==> src/rtl/spi_arb.sv <==
// spi_arb: round-robin arbiter that lets two requesters share one SPI master, holding configuration stable around enable.
// Optional build macro SPI_ARB_TIMEOUT_EN adds a TIMEOUT_W-bit RUN watchdog (abort with err and rx_data = 8'hFF).
module spi_arb #(
  parameter int TIMEOUT_W = 12
) (
  input  logic       clk,
  input  logic       rst_n,
  input  logic       req0,
  input  logic       req1,
  input  logic [7:0] req0_data,
  input  logic [7:0] req1_data,
  input  logic [1:0] req0_mode,
  input  logic [1:0] req1_mode,
  input  logic [7:0] req0_br,
  input  logic [7:0] req1_br,
  output logic       done0,
  output logic       done1,
  output logic [7:0] rx_data,
  output logic       err,
  output logic       busy,
  output logic [7:0] m_data,
  output logic [7:0] m_spcon,
  output logic [7:0] m_spibr,
  input  logic       m_done,
  input  logic [7:0] m_rxdata,
  output logic [1:0] dbg_state_o
);

  // Handshake: reqN is a level request sampled only in IDLE; the requester keeps it high until it
  // sees its one-cycle doneN. m_done/m_rxdata are a single-cycle strobe honoured only in RUN.
  typedef enum logic [1:0] {IDLE = 2'd0, LOAD = 2'd1, RUN = 2'd2, DONE = 2'd3} state_t;

  state_t     state_q, state_d;
  logic       ptr_q, ptr_d;
  logic       sel_q, sel_d;
  logic       gnt;
  logic       fin;
  logic [7:0] fin_rx;
  logic [7:0] m_data_q, m_data_d;
  logic [7:0] m_spibr_q, m_spibr_d;
  logic [7:0] rx_data_q, rx_data_d;
  logic [2:0] spcon_q, spcon_d;
  logic       done0_q, done0_d;
  logic       done1_q, done1_d;
  logic       busy_q, busy_d;
`ifdef SPI_ARB_TIMEOUT_EN
  logic                 err_q, err_d;
  logic [TIMEOUT_W-1:0] cnt_q, cnt_d, cnt_inc;

  assign cnt_inc = cnt_q + 1'b1;
`endif

  always_comb begin
    state_d   = state_q;
    ptr_d     = ptr_q;
    sel_d     = sel_q;
    m_data_d  = m_data_q;
    m_spibr_d = m_spibr_q;
    spcon_d   = spcon_q;
    rx_data_d = rx_data_q;
    done0_d   = 1'b0;
    done1_d   = 1'b0;
    fin       = 1'b0;
    fin_rx    = m_rxdata;
`ifdef SPI_ARB_TIMEOUT_EN
    err_d     = 1'b0;
    cnt_d     = cnt_q;
`endif
    // ptr_q = 0 favours requester 0 when both request.
    gnt = (req0 & req1) ? ptr_q : req1;

    unique case (state_q)
      IDLE: begin
        if (req0 | req1) begin
          sel_d     = gnt;
          m_data_d  = gnt ? req1_data : req0_data;
          m_spibr_d = gnt ? req1_br : req0_br;
          spcon_d   = {(gnt ? req1_mode : req0_mode), 1'b0};
          state_d   = LOAD;
        end
      end
      LOAD: begin
        spcon_d[0] = 1'b1;
        state_d    = RUN;
`ifdef SPI_ARB_TIMEOUT_EN
        cnt_d      = '0;
`endif
      end
      RUN: begin
        if (m_done) begin
          fin = 1'b1;
        end
`ifdef SPI_ARB_TIMEOUT_EN
        else if (cnt_inc == '1) begin
          fin    = 1'b1;
          fin_rx = 8'hFF;
          err_d  = 1'b1;
        end else begin
          cnt_d = cnt_inc;
        end
`endif
      end
      DONE:    state_d = IDLE;
      default: state_d = IDLE;
    endcase

    if (fin) begin
      state_d    = DONE;
      spcon_d[0] = 1'b0;
      rx_data_d  = fin_rx;
      done0_d    = ~sel_q;
      done1_d    = sel_q;
      ptr_d      = ~sel_q;
    end

    busy_d = (state_d != IDLE);
  end

  always_ff @(posedge clk or negedge rst_n) begin
    if (!rst_n) begin
      state_q   <= IDLE;
      ptr_q     <= 1'b0;
      sel_q     <= 1'b0;
      m_data_q  <= '0;
      m_spibr_q <= '0;
      spcon_q   <= '0;
      rx_data_q <= '0;
      done0_q   <= 1'b0;
      done1_q   <= 1'b0;
      busy_q    <= 1'b0;
    end else begin
      state_q   <= state_d;
      ptr_q     <= ptr_d;
      sel_q     <= sel_d;
      m_data_q  <= m_data_d;
      m_spibr_q <= m_spibr_d;
      spcon_q   <= spcon_d;
      rx_data_q <= rx_data_d;
      done0_q   <= done0_d;
      done1_q   <= done1_d;
      busy_q    <= busy_d;
    end
  end

`ifdef SPI_ARB_TIMEOUT_EN
  always_ff @(posedge clk or negedge rst_n) begin
    if (!rst_n) begin
      err_q <= 1'b0;
      cnt_q <= '0;
    end else begin
      err_q <= err_d;
      cnt_q <= cnt_d;
    end
  end

  assign err = err_q;
`else
  assign err = 1'b0;
`endif

  assign done0       = done0_q;
  assign done1       = done1_q;
  assign rx_data     = rx_data_q;
  assign busy        = busy_q;
  assign m_data      = m_data_q;
  assign m_spibr     = m_spibr_q;
  assign m_spcon     = {5'b00000, spcon_q};
  assign dbg_state_o = state_q;

endmodule

==> config.mk <==
export PLATFORM = ihp-sg13g2
export DESIGN_NAME = spi_arb
export DESIGN_NICKNAME = d
export VERILOG_FILES = /design/src/rtl/spi_arb.sv
export SDC_FILE = /design/constraint.sdc
export NUM_CORES = 1
export LEC_CHECK = 0
export ABC_AREA = 1
export BUFFER_PORTS_ARGS = -buffer_cell sg13g2_buf_2
export CAP_MARGIN = 20
export CORE_MARGIN = 35
export CORE_UTILIZATION = 45
export DETAILED_ROUTE_END_ITERATION = 16
export GPL_TIMING_DRIVEN = 0
export HOLD_SLACK_MARGIN = 0.08
export PLACE_DENSITY_LB_ADDON = 0.05
export SKIP_LAST_GASP = 1
export SYNTH_ARGS = -nofsm -noshare
export SYNTH_HDL_FRONTEND = slang
export SYNTH_SLANG_ARGS = --single-unit
==> constraint.sdc <==
create_clock -name clk -period 1.7 [get_ports clk]
set_input_delay 0.085 -clock clk [delete_from_list [all_inputs] [get_ports clk]]
set_output_delay 0.085 -clock clk [all_outputs]
set_load 0.02 [all_outputs]
==> results of run 1 <==
-- kinds of logic (layout without fill, tap and decap cells) --
family | count (synthesis) | count (layout)
buffers and inverters | 37 | 158
DFF | 34 | 34
AOI/OAI and AO/OA | 2 | 2
muxes | 8 | 8
other | 1 | 6
and+or+nand+nor | 106 | 106
-- worst max-delay path: stages (launching register included) --
cell and delay, ns:
dfrbpq_1 0.19, inv_4 0.03, nand2_2 0.06, buf_1 0.16, nand2_2 0.07, buf_1 0.19, buf_8 0.13, buf_1 0.21
nand2b_2 0.07, nand3_1 0.05, nand2_1 0.05
-- flip-flops by register name (all words and copies together) (netlist names) --
register,flops
m_data,8
m_spibr,8
rx_data,8
spcon_q,3
dbg_state_o,2
busy,1
done0,1
done1,1
ptr_q,1
sel_q,1
-- stage by stage --
stage	utilization [%]	power, W
after floorplan	-	0.002385
after global placement	58.59	0.002849
after detailed placement	60.48	0.002905
after CTS	65.25	0.003312
after global routing	65.25	0.003471
final	65.25	0.003267
-- final cells by class --
cell class | count | area (um^2)
clock buffer | 9 | 130.6
multi-input combinational | 116 | 1109
sequential | 34 | 1666
fill | 348 | 2264
timing repair buffer | 106 | 996.1
tie | 6 | 43.55
inverter | 23 | 132.5
clock inverter | 6 | 32.66
buffer | 14 | 141.5
-- routing by layer --
metal | share of wire [%] | vias up
Metal1 | - | 857
Metal2 | 51 | 663
Metal3 | 49 | 17
Metal4 | 0.64 | 0
Metal5 | 0 | -
-- final timing paths --
path                                    from                     end  slack (ns)
min in group asynchronous              rst_n       ptr_q$_DFFE_PN0P_        0.33
min reg2reg                sel_q$_DFFE_PN0P_         done0$_DFF_PN0_        0.28
max                        ptr_q$_DFFE_PN0P_   m_data[1]$_DFFE_PN0P_        0.39
max reg2reg                ptr_q$_DFFE_PN0P_   m_data[1]$_DFFE_PN0P_        0.39
min                               req0_br[2]  m_spibr[2]$_DFFE_PN0P_        0.11
max in group asynchronous              rst_n  m_spibr[5]$_DFFE_PN0P_        1.22
-- layout by cell type (no fill, tap or decap) --
| cell | count |
|---|---|
| nor2_1 | 4 |
| tielo | 6 |
| inv_4 | 1 |
| nor2_2 | 1 |
| dfrbpq_1 | 34 |
| a21oi_1 | 2 |
| nand2b_2 | 9 |
| buf_4 | 11 |
| nand3_1 | 38 |
| nor2b_1 | 1 |
| nand2b_1 | 9 |
| buf_8 | 1 |
| mux2_1 | 8 |
| buf_1 | 23 |
| dlygate4sd3_1 | 9 |
| nand2_1 | 40 |
| inv_2 | 1 |
| buf_2 | 85 |
| nor3_2 | 1 |
| inv_1 | 27 |
| nand2_2 | 3 |
-- power groups by stage --
stage | Clock [W] | Sequential, W | Combinational [W]
2_1_floorplan | 0 | 0.00194 | 0.000450
3_3_place_gp | 0 | 0.00174 | 0.00111
3_5_place_dp | 0 | 0.00175 | 0.00116
4_1_cts | 0.000404 | 0.00174 | 0.00117
5_1_grt | 0.000437 | 0.00177 | 0.00127
6_report | 0.000392 | 0.00174 | 0.00114
-- timing repair --
item                                   CTS  global route
hold buffers                             9             0
setup buffers                            0             0
endpoints found under the hold margin    9             0
==> flow_metrics.tcl, run 1 <==
set metrics [dict create \
    status "finished, final reports clean" \
    ys.flop_type "dfrbpq_1" \
    switching_share_pct 29.35 \
    r2r_cells 10 \
    grt-busiest-layer "Metal2" \
    synthMuxAreaShare_pct 4.751 \
    crit_fanout 8 \
    startpoint_type "flop" \
    slew_headroom_pct 90.27 \
    cts_tree "done" \
    synth.distinct_cells 20 \
    clk_pin_slew_ns 0.04 \
    ctsHtreeMaxLevel 3 \
    wl_metal4_um 54 \
    yosys_register_bits 34 \
    rsz0062_at_grt "false" \
    fp.dieW_um 152.4 \
    synthCells 188 \
    place_area_mm2 0.003941 \
    worstSetupPathType "flop to flop" \
    clock-root-buffer "buf_4" \
    syn_to_final_growth_pct 39.13 \
    clock_power_share_pct 12.0 \
    grt_overflow 0 \
    synth_commonest_cells "40 x nand2_1, 38 x nand3_1, 34 x dfrbpq_1, 21 x inv_1" \
    vias_per_cell 4.895 \
    setup_tns_ns 0 \
    worstPathArrival_ns 1.42 \
    synth_area_leaders "dfrbpq_1 55%, nand3_1 11%, nand2_1 9.5%, mux2_1 4.8%, nand2b_2 4.3%" \
    drc 0 \
    leakage_nw 167.9 \
    ir_worst_vdd_mv 6.854 \
    switchingPower_w 0.0009586 \
    max_cap_viol_count 0 \
    grt_pass1_wl_um 12100 \
    layout.nets 359 \
    gp_congestion 0.5521 \
    cp-end-kind "flop" \
    metal2Wirelength_um 4261 \
    grt_use_metal4_pct 0 \
    cp.required_ns 1.80 \
    ant_nets 0 \
    hp-class "input port to flop" \
    netlist_area_mm2 0.003055 \
    clk_latency_ns 0.21 \
    postLayoutCellArea_mm2 0.004251 \
    drt_iter0_markers 56 \
    vias 1537 \
    period_minus_slack_ns 1.314 \
    dp.cells 290 \
    ctsResizeCount 0 \
    synth_area_leader_cell "dfrbpq_1" \
    cts_buffers 9 \
    dp_hpwl_um 7033 \
    drv_fanout 0 \
    fin_ws_ns 0.3865 \
    cts.sinks 34 \
    grt_max_degree 9 \
    max_freq_mhz 761.3 \
    hold_violations 0 \
    dr.pass1.iters 4 \
    globalRoutemetal2Util_pct 10.73 \
    final_max_slew_viol_count 0 \
    hold_slack_ns 0.1096 \
    internal_power_w 0.002308 \
    dieArea_mm2 0.02323 \
    synth_warnings 1 \
    wl_um 8415 \
    core_mm2 0.006516 \
    synth_compound_area_share_pct 0.5938 \
    final_cells 314 \
    min_path_cells 4 \
    worst_pin_slew_ns 0.2441 \
    grt_antenna_before_repair 0 \
    well_tap_count 0 \
    antennaDiodeCount 0 \
    fin_crit_sh_pct 77.27 \
    dieHeight_um 152.4 \
    first_global_vias 1686 \
    dp_slack_ns 0.3534 \
    setup_violations 0 \
    drive_above_1_share_pct 35.99 \
    avgSynthCellArea_um2 16.25 \
    rows 21 \
    synth_top_area_share_pct 54.51 \
    seq_area_frac_synth_pct 54.51 \
    port_buffers 80 \
    metal3_length_um 4099 \
    grtUsagemetal3_pct 8.824 \
    grt.total_usage_pct 4.848 \
    clock_path_buffers 2 \
    synthSimpleGateAreaFrac_pct 30.94 \
    synth_xor_area_share_pct 0 \
    yosysMostFrequentCell "nand2_1" \
    io_pins 87 \
    power_frac_seq_pct 53.2 \
    avgRoutedWirePerCell_um 26.80 \
    comb_power_share_pct 34.8 \
    p_per_area_mw_per_mm2 768.4 \
    initial_core_util_pct 46.90 \
    clock_skew_ns 0.005610 \
    synth_comb_area_leader "simple AND/OR/NAND/NOR gates" \
]
Power figures use the tool's default switching activity.
==> run 2: changes to the inputs <==
==> constraint.sdc (replaced) <==
create_clock -name clk -period 1.22 [get_ports clk]
set_input_delay 0.061 -clock clk [delete_from_list [all_inputs] [get_ports clk]]
set_output_delay 0.061 -clock clk [all_outputs]
set_load 0.02 [all_outputs]
==> run 2 against run 1 <==
Global-route usage is essentially flat. Cell count increased by 0.96%. Maximum frequency increased by 17%. Sequential share of layout area fell by 0.50 points. Via count grew 0.59%. First-iteration DRC count rose by 29%. Clock skew about the same. Highest routed layer unchanged. Non-clock buffer count is 3 higher. Largest cell class unchanged. Utilization grew 0.84 points. Critical path depth unchanged. Wire length up 0.58%. Power is 40% higher.
==> flow_metrics.tcl, run 2 (same netlist as run 1, synthesis figures left out) <==
set metrics [dict create \
    final_cell_mix "88 x buf_2, 40 x nand2_1, 38 x nand3_1" \
    ant_nets 0 \
    antennaDiodeCount 0 \
    drc 0 \
    dp_hpwl_um 7033 \
    layout.nets 362 \
    hp-class "input port to flop" \
    vias 1546 \
    final_cells 317 \
    worst_pin_slew_ns 0.2417 \
    drive_above_1_share_pct 36.59 \
    post-cts-setup-buffers 0 \
    grt_antenna_before_repair 0 \
    max_freq_mhz 890.2 \
    well_tap_count 0 \
    dr.pass1.iters 4 \
    status "finished, final reports clean" \
    grt_pass1_wl_um 12120 \
    first_global_vias 1696 \
    io_pins 87 \
    clock-root-buffer "buf_4" \
    core_mm2 0.006516 \
    clock_skew_ns 0.005903 \
    clk_pin_slew_ns 0.04 \
    cts_buffers 9 \
    slew_headroom_pct 90.36 \
    worstPathArrival_ns 1.22 \
    cts.sinks 34 \
    layout_commonest_cell "buf_2" \
    gp_congestion 0.5521 \
    p_per_area_mw_per_mm2 1060 \
    metal3_length_um 4136 \
    fp.dieW_um 152.4 \
    worstSetupPathType "flop to flop" \
    clock_path_buffers 2 \
    rsz0062_at_grt "false" \
    ctsHtreeMaxLevel 3 \
    ir_worst_vdd_mv 9.562 \
    leakage_nw 166.1 \
    cts_tree "done" \
    cp-end-kind "flop" \
    period_minus_slack_ns 1.123 \
    initial_core_util_pct 46.90 \
    fin_crit_sh_pct 92.08 \
    setup_violations 0 \
    vias_per_cell 4.877 \
    cp.required_ns 1.32 \
    grt.total_usage_pct 4.856 \
    grt_overflow 0 \
    final_max_slew_viol_count 0 \
    rows 21 \
    max_cap_viol_count 0 \
    syn_to_final_growth_pct 40.91 \
    r2r_cells 10 \
    startpoint_type "flop" \
    hold_slack_ns 0.09480 \
    wl_um 8464 \
    wl_metal4_um 31 \
    drv_fanout 0 \
    hold_violations 0 \
    dieArea_mm2 0.02323 \
    avgRoutedWirePerCell_um 26.70 \
    crit_fanout 8 \
    dieHeight_um 152.4 \
    clk_latency_ns 0.21 \
    grt_max_degree 9 \
    port_buffers 80 \
    drt_iter0_markers 72 \
    metal2Wirelength_um 4296 \
    min_path_cells 4 \
    dp.cells 290 \
]
## run 2: cell type report
cell class | count | area [um^2]
clock inverter | 6 | 32.66
tie | 6 | 43.55
sequential | 34 | 1666
fill | 340 | 2210
clock buffer | 9 | 130.6
buffer | 14 | 141.5
inverter | 23 | 132.5
timing repair buffer | 109 | 1051
multi-input combinational | 116 | 1109
## run 2: worst paths after layout
| kind | start | end | slack (ns) |
|---|---|---|---|
| max | ptr_q$_DFFE_PN0P_ | m_data[1]$_DFFE_PN0P_ | 0.1 |
| min in group asynchronous | rst_n | ptr_q$_DFFE_PN0P_ | 0.30 |
| max reg2reg | ptr_q$_DFFE_PN0P_ | m_data[1]$_DFFE_PN0P_ | 0.1 |
| max in group asynchronous | rst_n | m_spibr[5]$_DFFE_PN0P_ | 0.77 |
| min reg2reg | sel_q$_DFFE_PN0P_ | done0$_DFF_PN0_ | 0.28 |
| min | req0_mode[0] | spcon_q[1]$_DFFE_PN0P_ | 0.09 |
## run 2: what timing repair did
item | in CTS | in global routing
endpoints found under the hold margin | 11 | 1
gates cloned | 0 | 0
hold buffers | 11 | 1
endpoints found under the setup margin | 8 | 7
gates resized for setup | 2 | 1
## run 2: routing by layer
| metal | track usage, % | share of wire [%] |
|---|---|---|
| Metal2 | 10.75 | 51 |
| Metal3 | 8.839 | 49 |
| Metal4 | 0 | 0.37 |
| Metal5 | 0 | 0 |
## run 2: per-stage QoR
stage / setup WS [ns] / cell area [um^2] / utilization (%) / power (W) / TNS, ns
2_1_floorplan: 0.4063 / 3092 / - / 0.003323 / 0
3_3_place_gp: 0.3247 / 3818 / 58.59 / 0.003970 / 0
3_5_place_dp: -0.1266 / 3941 / 60.48 / 0.004048 / -0.8836
4_1_cts: 0.02177 / 4287 / 65.80 / 0.004622 / 0
5_1_grt: 0.01957 / 4306 / 66.08 / 0.004847 / 0
6_report: 0.09665 / 4306 / 66.08 / 0.004565 / 0
## run 2: where the power goes
part	internal (W)	switching (W)
Clock	0.000285	0.000260
Sequential	0.00225	0.000173
Combinational	0.000693	0.000907
## run 2: critical path, cell delays in order, from the launching register on
cell	delay [ns]
dfrbpq_1	0.20
inv_4	0.03
nand2_2	0.04
buf_2	0.13
nand2_2	0.08
buf_2	0.14
buf_8	0.10
buf_2	0.13
nand2b_2	0.04
nand3_1	0.07
nand2_1	0.05
==> run 3: changes to the inputs <==
--- a/config.mk
+++ b/config.mk
@@ -12,8 +12,9 @@
 export CORE_UTILIZATION = 45
 export DETAILED_ROUTE_END_ITERATION = 16
 export GPL_TIMING_DRIVEN = 0
-export HOLD_SLACK_MARGIN = 0.08
+export HOLD_SLACK_MARGIN = 0.12
 export PLACE_DENSITY_LB_ADDON = 0.05
+export REMOVE_ABC_BUFFERS = 1
 export SKIP_LAST_GASP = 1
 export SYNTH_ARGS = -nofsm -noshare
 export SYNTH_HDL_FRONTEND = slang
==> run 3 against run 2 <==
Final area grew 8.3%. Cell count up 5.0%. Count of clock-buffer cells in the layout unchanged. Register-to-register slack barely moved. Setup slack better by 0.0063 ns. Critical path type unchanged. Sequential power about the same. Global-route usage is 0.50 points higher. Die area unchanged. Sequential share of layout area decreased by 3.0 points.
==> flow_metrics.tcl, run 3 (same netlist as run 1, synthesis figures left out) <==
set metrics [dict create \
    drv_fanout 0 \
    final_max_slew_viol_count 0 \
    clk_pin_slew_ns 0.04 \
    initial_core_util_pct 46.90 \
    switching_share_pct 29.58 \
    power_frac_seq_pct 52.3 \
    fin_crit_sh_pct 91.56 \
    grt_pass1_wl_um 13320 \
    clock_path_buffers 2 \
    rows 21 \
    fp.dieW_um 152.4 \
    core_mm2 0.006516 \
    final_util_pct 71.57 \
    final_cell_mix "83 x buf_2, 40 x nand2_1, 39 x dlygate4sd3_1" \
    grt.total_usage_pct 5.357 \
    worstSetupPathType "flop to flop" \
    first_global_vias 1762 \
    hold_slack_ns 0.1330 \
    final_cells 333 \
    crit_fanout 8 \
    dieHeight_um 152.4 \
    leakage_nw 154.9 \
    clock_skew_ns 0.002241 \
    rsz0062_at_grt "false" \
    max_cap_viol_count 0 \
    avgRoutedWirePerCell_um 28.21 \
    gp_congestion 0.5518 \
    fin_ws_ns 0.1029 \
    grt_antenna_before_repair 0 \
    cts_buffers 9 \
    p_per_area_mw_per_mm2 993.8 \
    hp-start "req1_br[1]" \
    startpoint_type "flop" \
    antennaDiodeCount 0 \
    internal_power_w 0.003263 \
    worstReg2RegEnd "m_data[5]$_DFFE_PN0P_" \
    hp-class "input port to flop" \
    max_freq_mhz 895.2 \
    drt_iter0_markers 98 \
    clock_power_share_pct 11.8 \
    drc 0 \
    io_pins 87 \
    hold_violations 0 \
    cp-end-kind "flop" \
    ctsHtreeMaxLevel 3 \
    layout_commonest_cell "buf_2" \
    cp.required_ns 1.32 \
    switchingPower_w 0.001371 \
    r2r_cells 8 \
    status "finished, final reports clean" \
    grt_max_degree 9 \
    dp_hpwl_um 7001 \
    r2r-start "dbg_state_o[1]$_DFF_PN0_" \
    min_path_cells 5 \
    crit_slowest_cell "dfrbpq_1" \
    dp_slack_ns -0.4614 \
    dieArea_mm2 0.02323 \
    finalPower_w 0.004634 \
    ant_nets 0 \
    post-cts-setup-buffers 0 \
    comb_power_share_pct 35.9 \
    worstPathArrival_ns 1.22 \
    drive_above_1_share_pct 33.93 \
    dp.cells 281 \
    layout.nets 378 \
    dr.pass1.iters 4 \
    slowest_delay_ns 0.22 \
    vias_per_cell 4.907 \
    period_minus_slack_ns 1.117 \
    worstPathCellList "nor3_2 > buf_2 > buf_4 > inv_2 > buf_1 > buf_2 > nand2_1 > nand2_1" \
    worst_pin_slew_ns 0.2299 \
    clock-root-buffer "buf_4" \
    ir_worst_vdd_mv 15.66 \
    cts.sinks 34 \
    well_tap_count 0 \
    regToRegSetupSlack_ns 0.10 \
    clk_latency_ns 0.22 \
    slew_headroom_pct 90.83 \
    port_buffers 80 \
    cts_tree "done" \
    grt_overflow 0 \
    setup_violations 0 \
    wl_um 9395 \
    syn_to_final_growth_pct 52.61 \
    holdPathEnd "m_spibr[1]$_DFFE_PN0P_" \
    vias 1634 \
]
-- run 3: cell type report --
cell class / count / area, um^2
Clock buffer: 9 / 130.6
Sequential cell: 34 / 1666
Inverter: 23 / 132.5
Tie cell: 6 / 43.55
Clock inverter: 6 / 32.66
Timing Repair Buffer: 139 / 1550
Fill cell: 304 / 1853
Multi-Input combinational cell: 116 / 1109
-- run 3: routing by layer --
metal | wire length (um) | up-vias | share of wire (%) | GRT usage [%]
Metal1 | - | 889 | - | -
Metal5 | 0 | - | 0 | 0
Metal4 | 84 | 0 | 0.89 | 0
Metal2 | 5109 | 723 | 54 | 13.05
Metal3 | 4202 | 22 | 45 | 8.810
-- run 3: power by group through the flow --
stage	sequential [W]	clock [W]	combinational (W)
3_3_place_gp	0.00242	0	0.00150
6_report	0.00242	0.000549	0.00166
5_1_grt	0.00246	0.000608	0.00182
4_1_cts	0.00243	0.000561	0.00167
2_1_floorplan	0.00270	0	0.000565
3_5_place_dp	0.00243	0	0.00158
-- run 3: worst max-delay path by stage --
stage | start | to | slack, ns | cells after the start
2_1_floorplan | dbg_state_o[0]$_DFF_PN0_ | m_data[0]$_DFFE_PN0P_ | 0.12 | 4
3_3_place_gp | req1 | m_data[3]$_DFFE_PN0P_ | -0.39 | 6
3_5_place_dp | req1 | m_data[5]$_DFFE_PN0P_ | -0.46 | 12
4_1_cts | ptr_q$_DFFE_PN0P_ | m_spibr[0]$_DFFE_PN0P_ | 0.006 | 10
5_1_grt | ptr_q$_DFFE_PN0P_ | spcon_q[1]$_DFFE_PN0P_ | 0.04 | 9
6_report | dbg_state_o[1]$_DFF_PN0_ | m_data[5]$_DFFE_PN0P_ | 0.10 | 8
-- run 3: per-stage QoR --
stage          instance area (um^2)  setup TNS, ns
4_1_cts                        4658              0
3_5_place_dp                   3836         -8.036
6_report                       4663              0
5_1_grt                        4663              0
3_3_place_gp                   3676         -7.228
2_1_floorplan                  2950              0
-- run 3: worst max-delay path, delay by kind of cell (launching register included) --
kind                   cells  cell delay [ns]
buffers and inverters      5             0.57
flip-flops                 1             0.22
AND/OR/NAND/NOR            3             0.21
-- run 3: what timing repair did --
item,CTS,global route
resized for setup,8,5
hold buffers,39,0
setup endpoints to repair,20,15
pin swaps,0,0
endpoints found under the hold margin,26,0
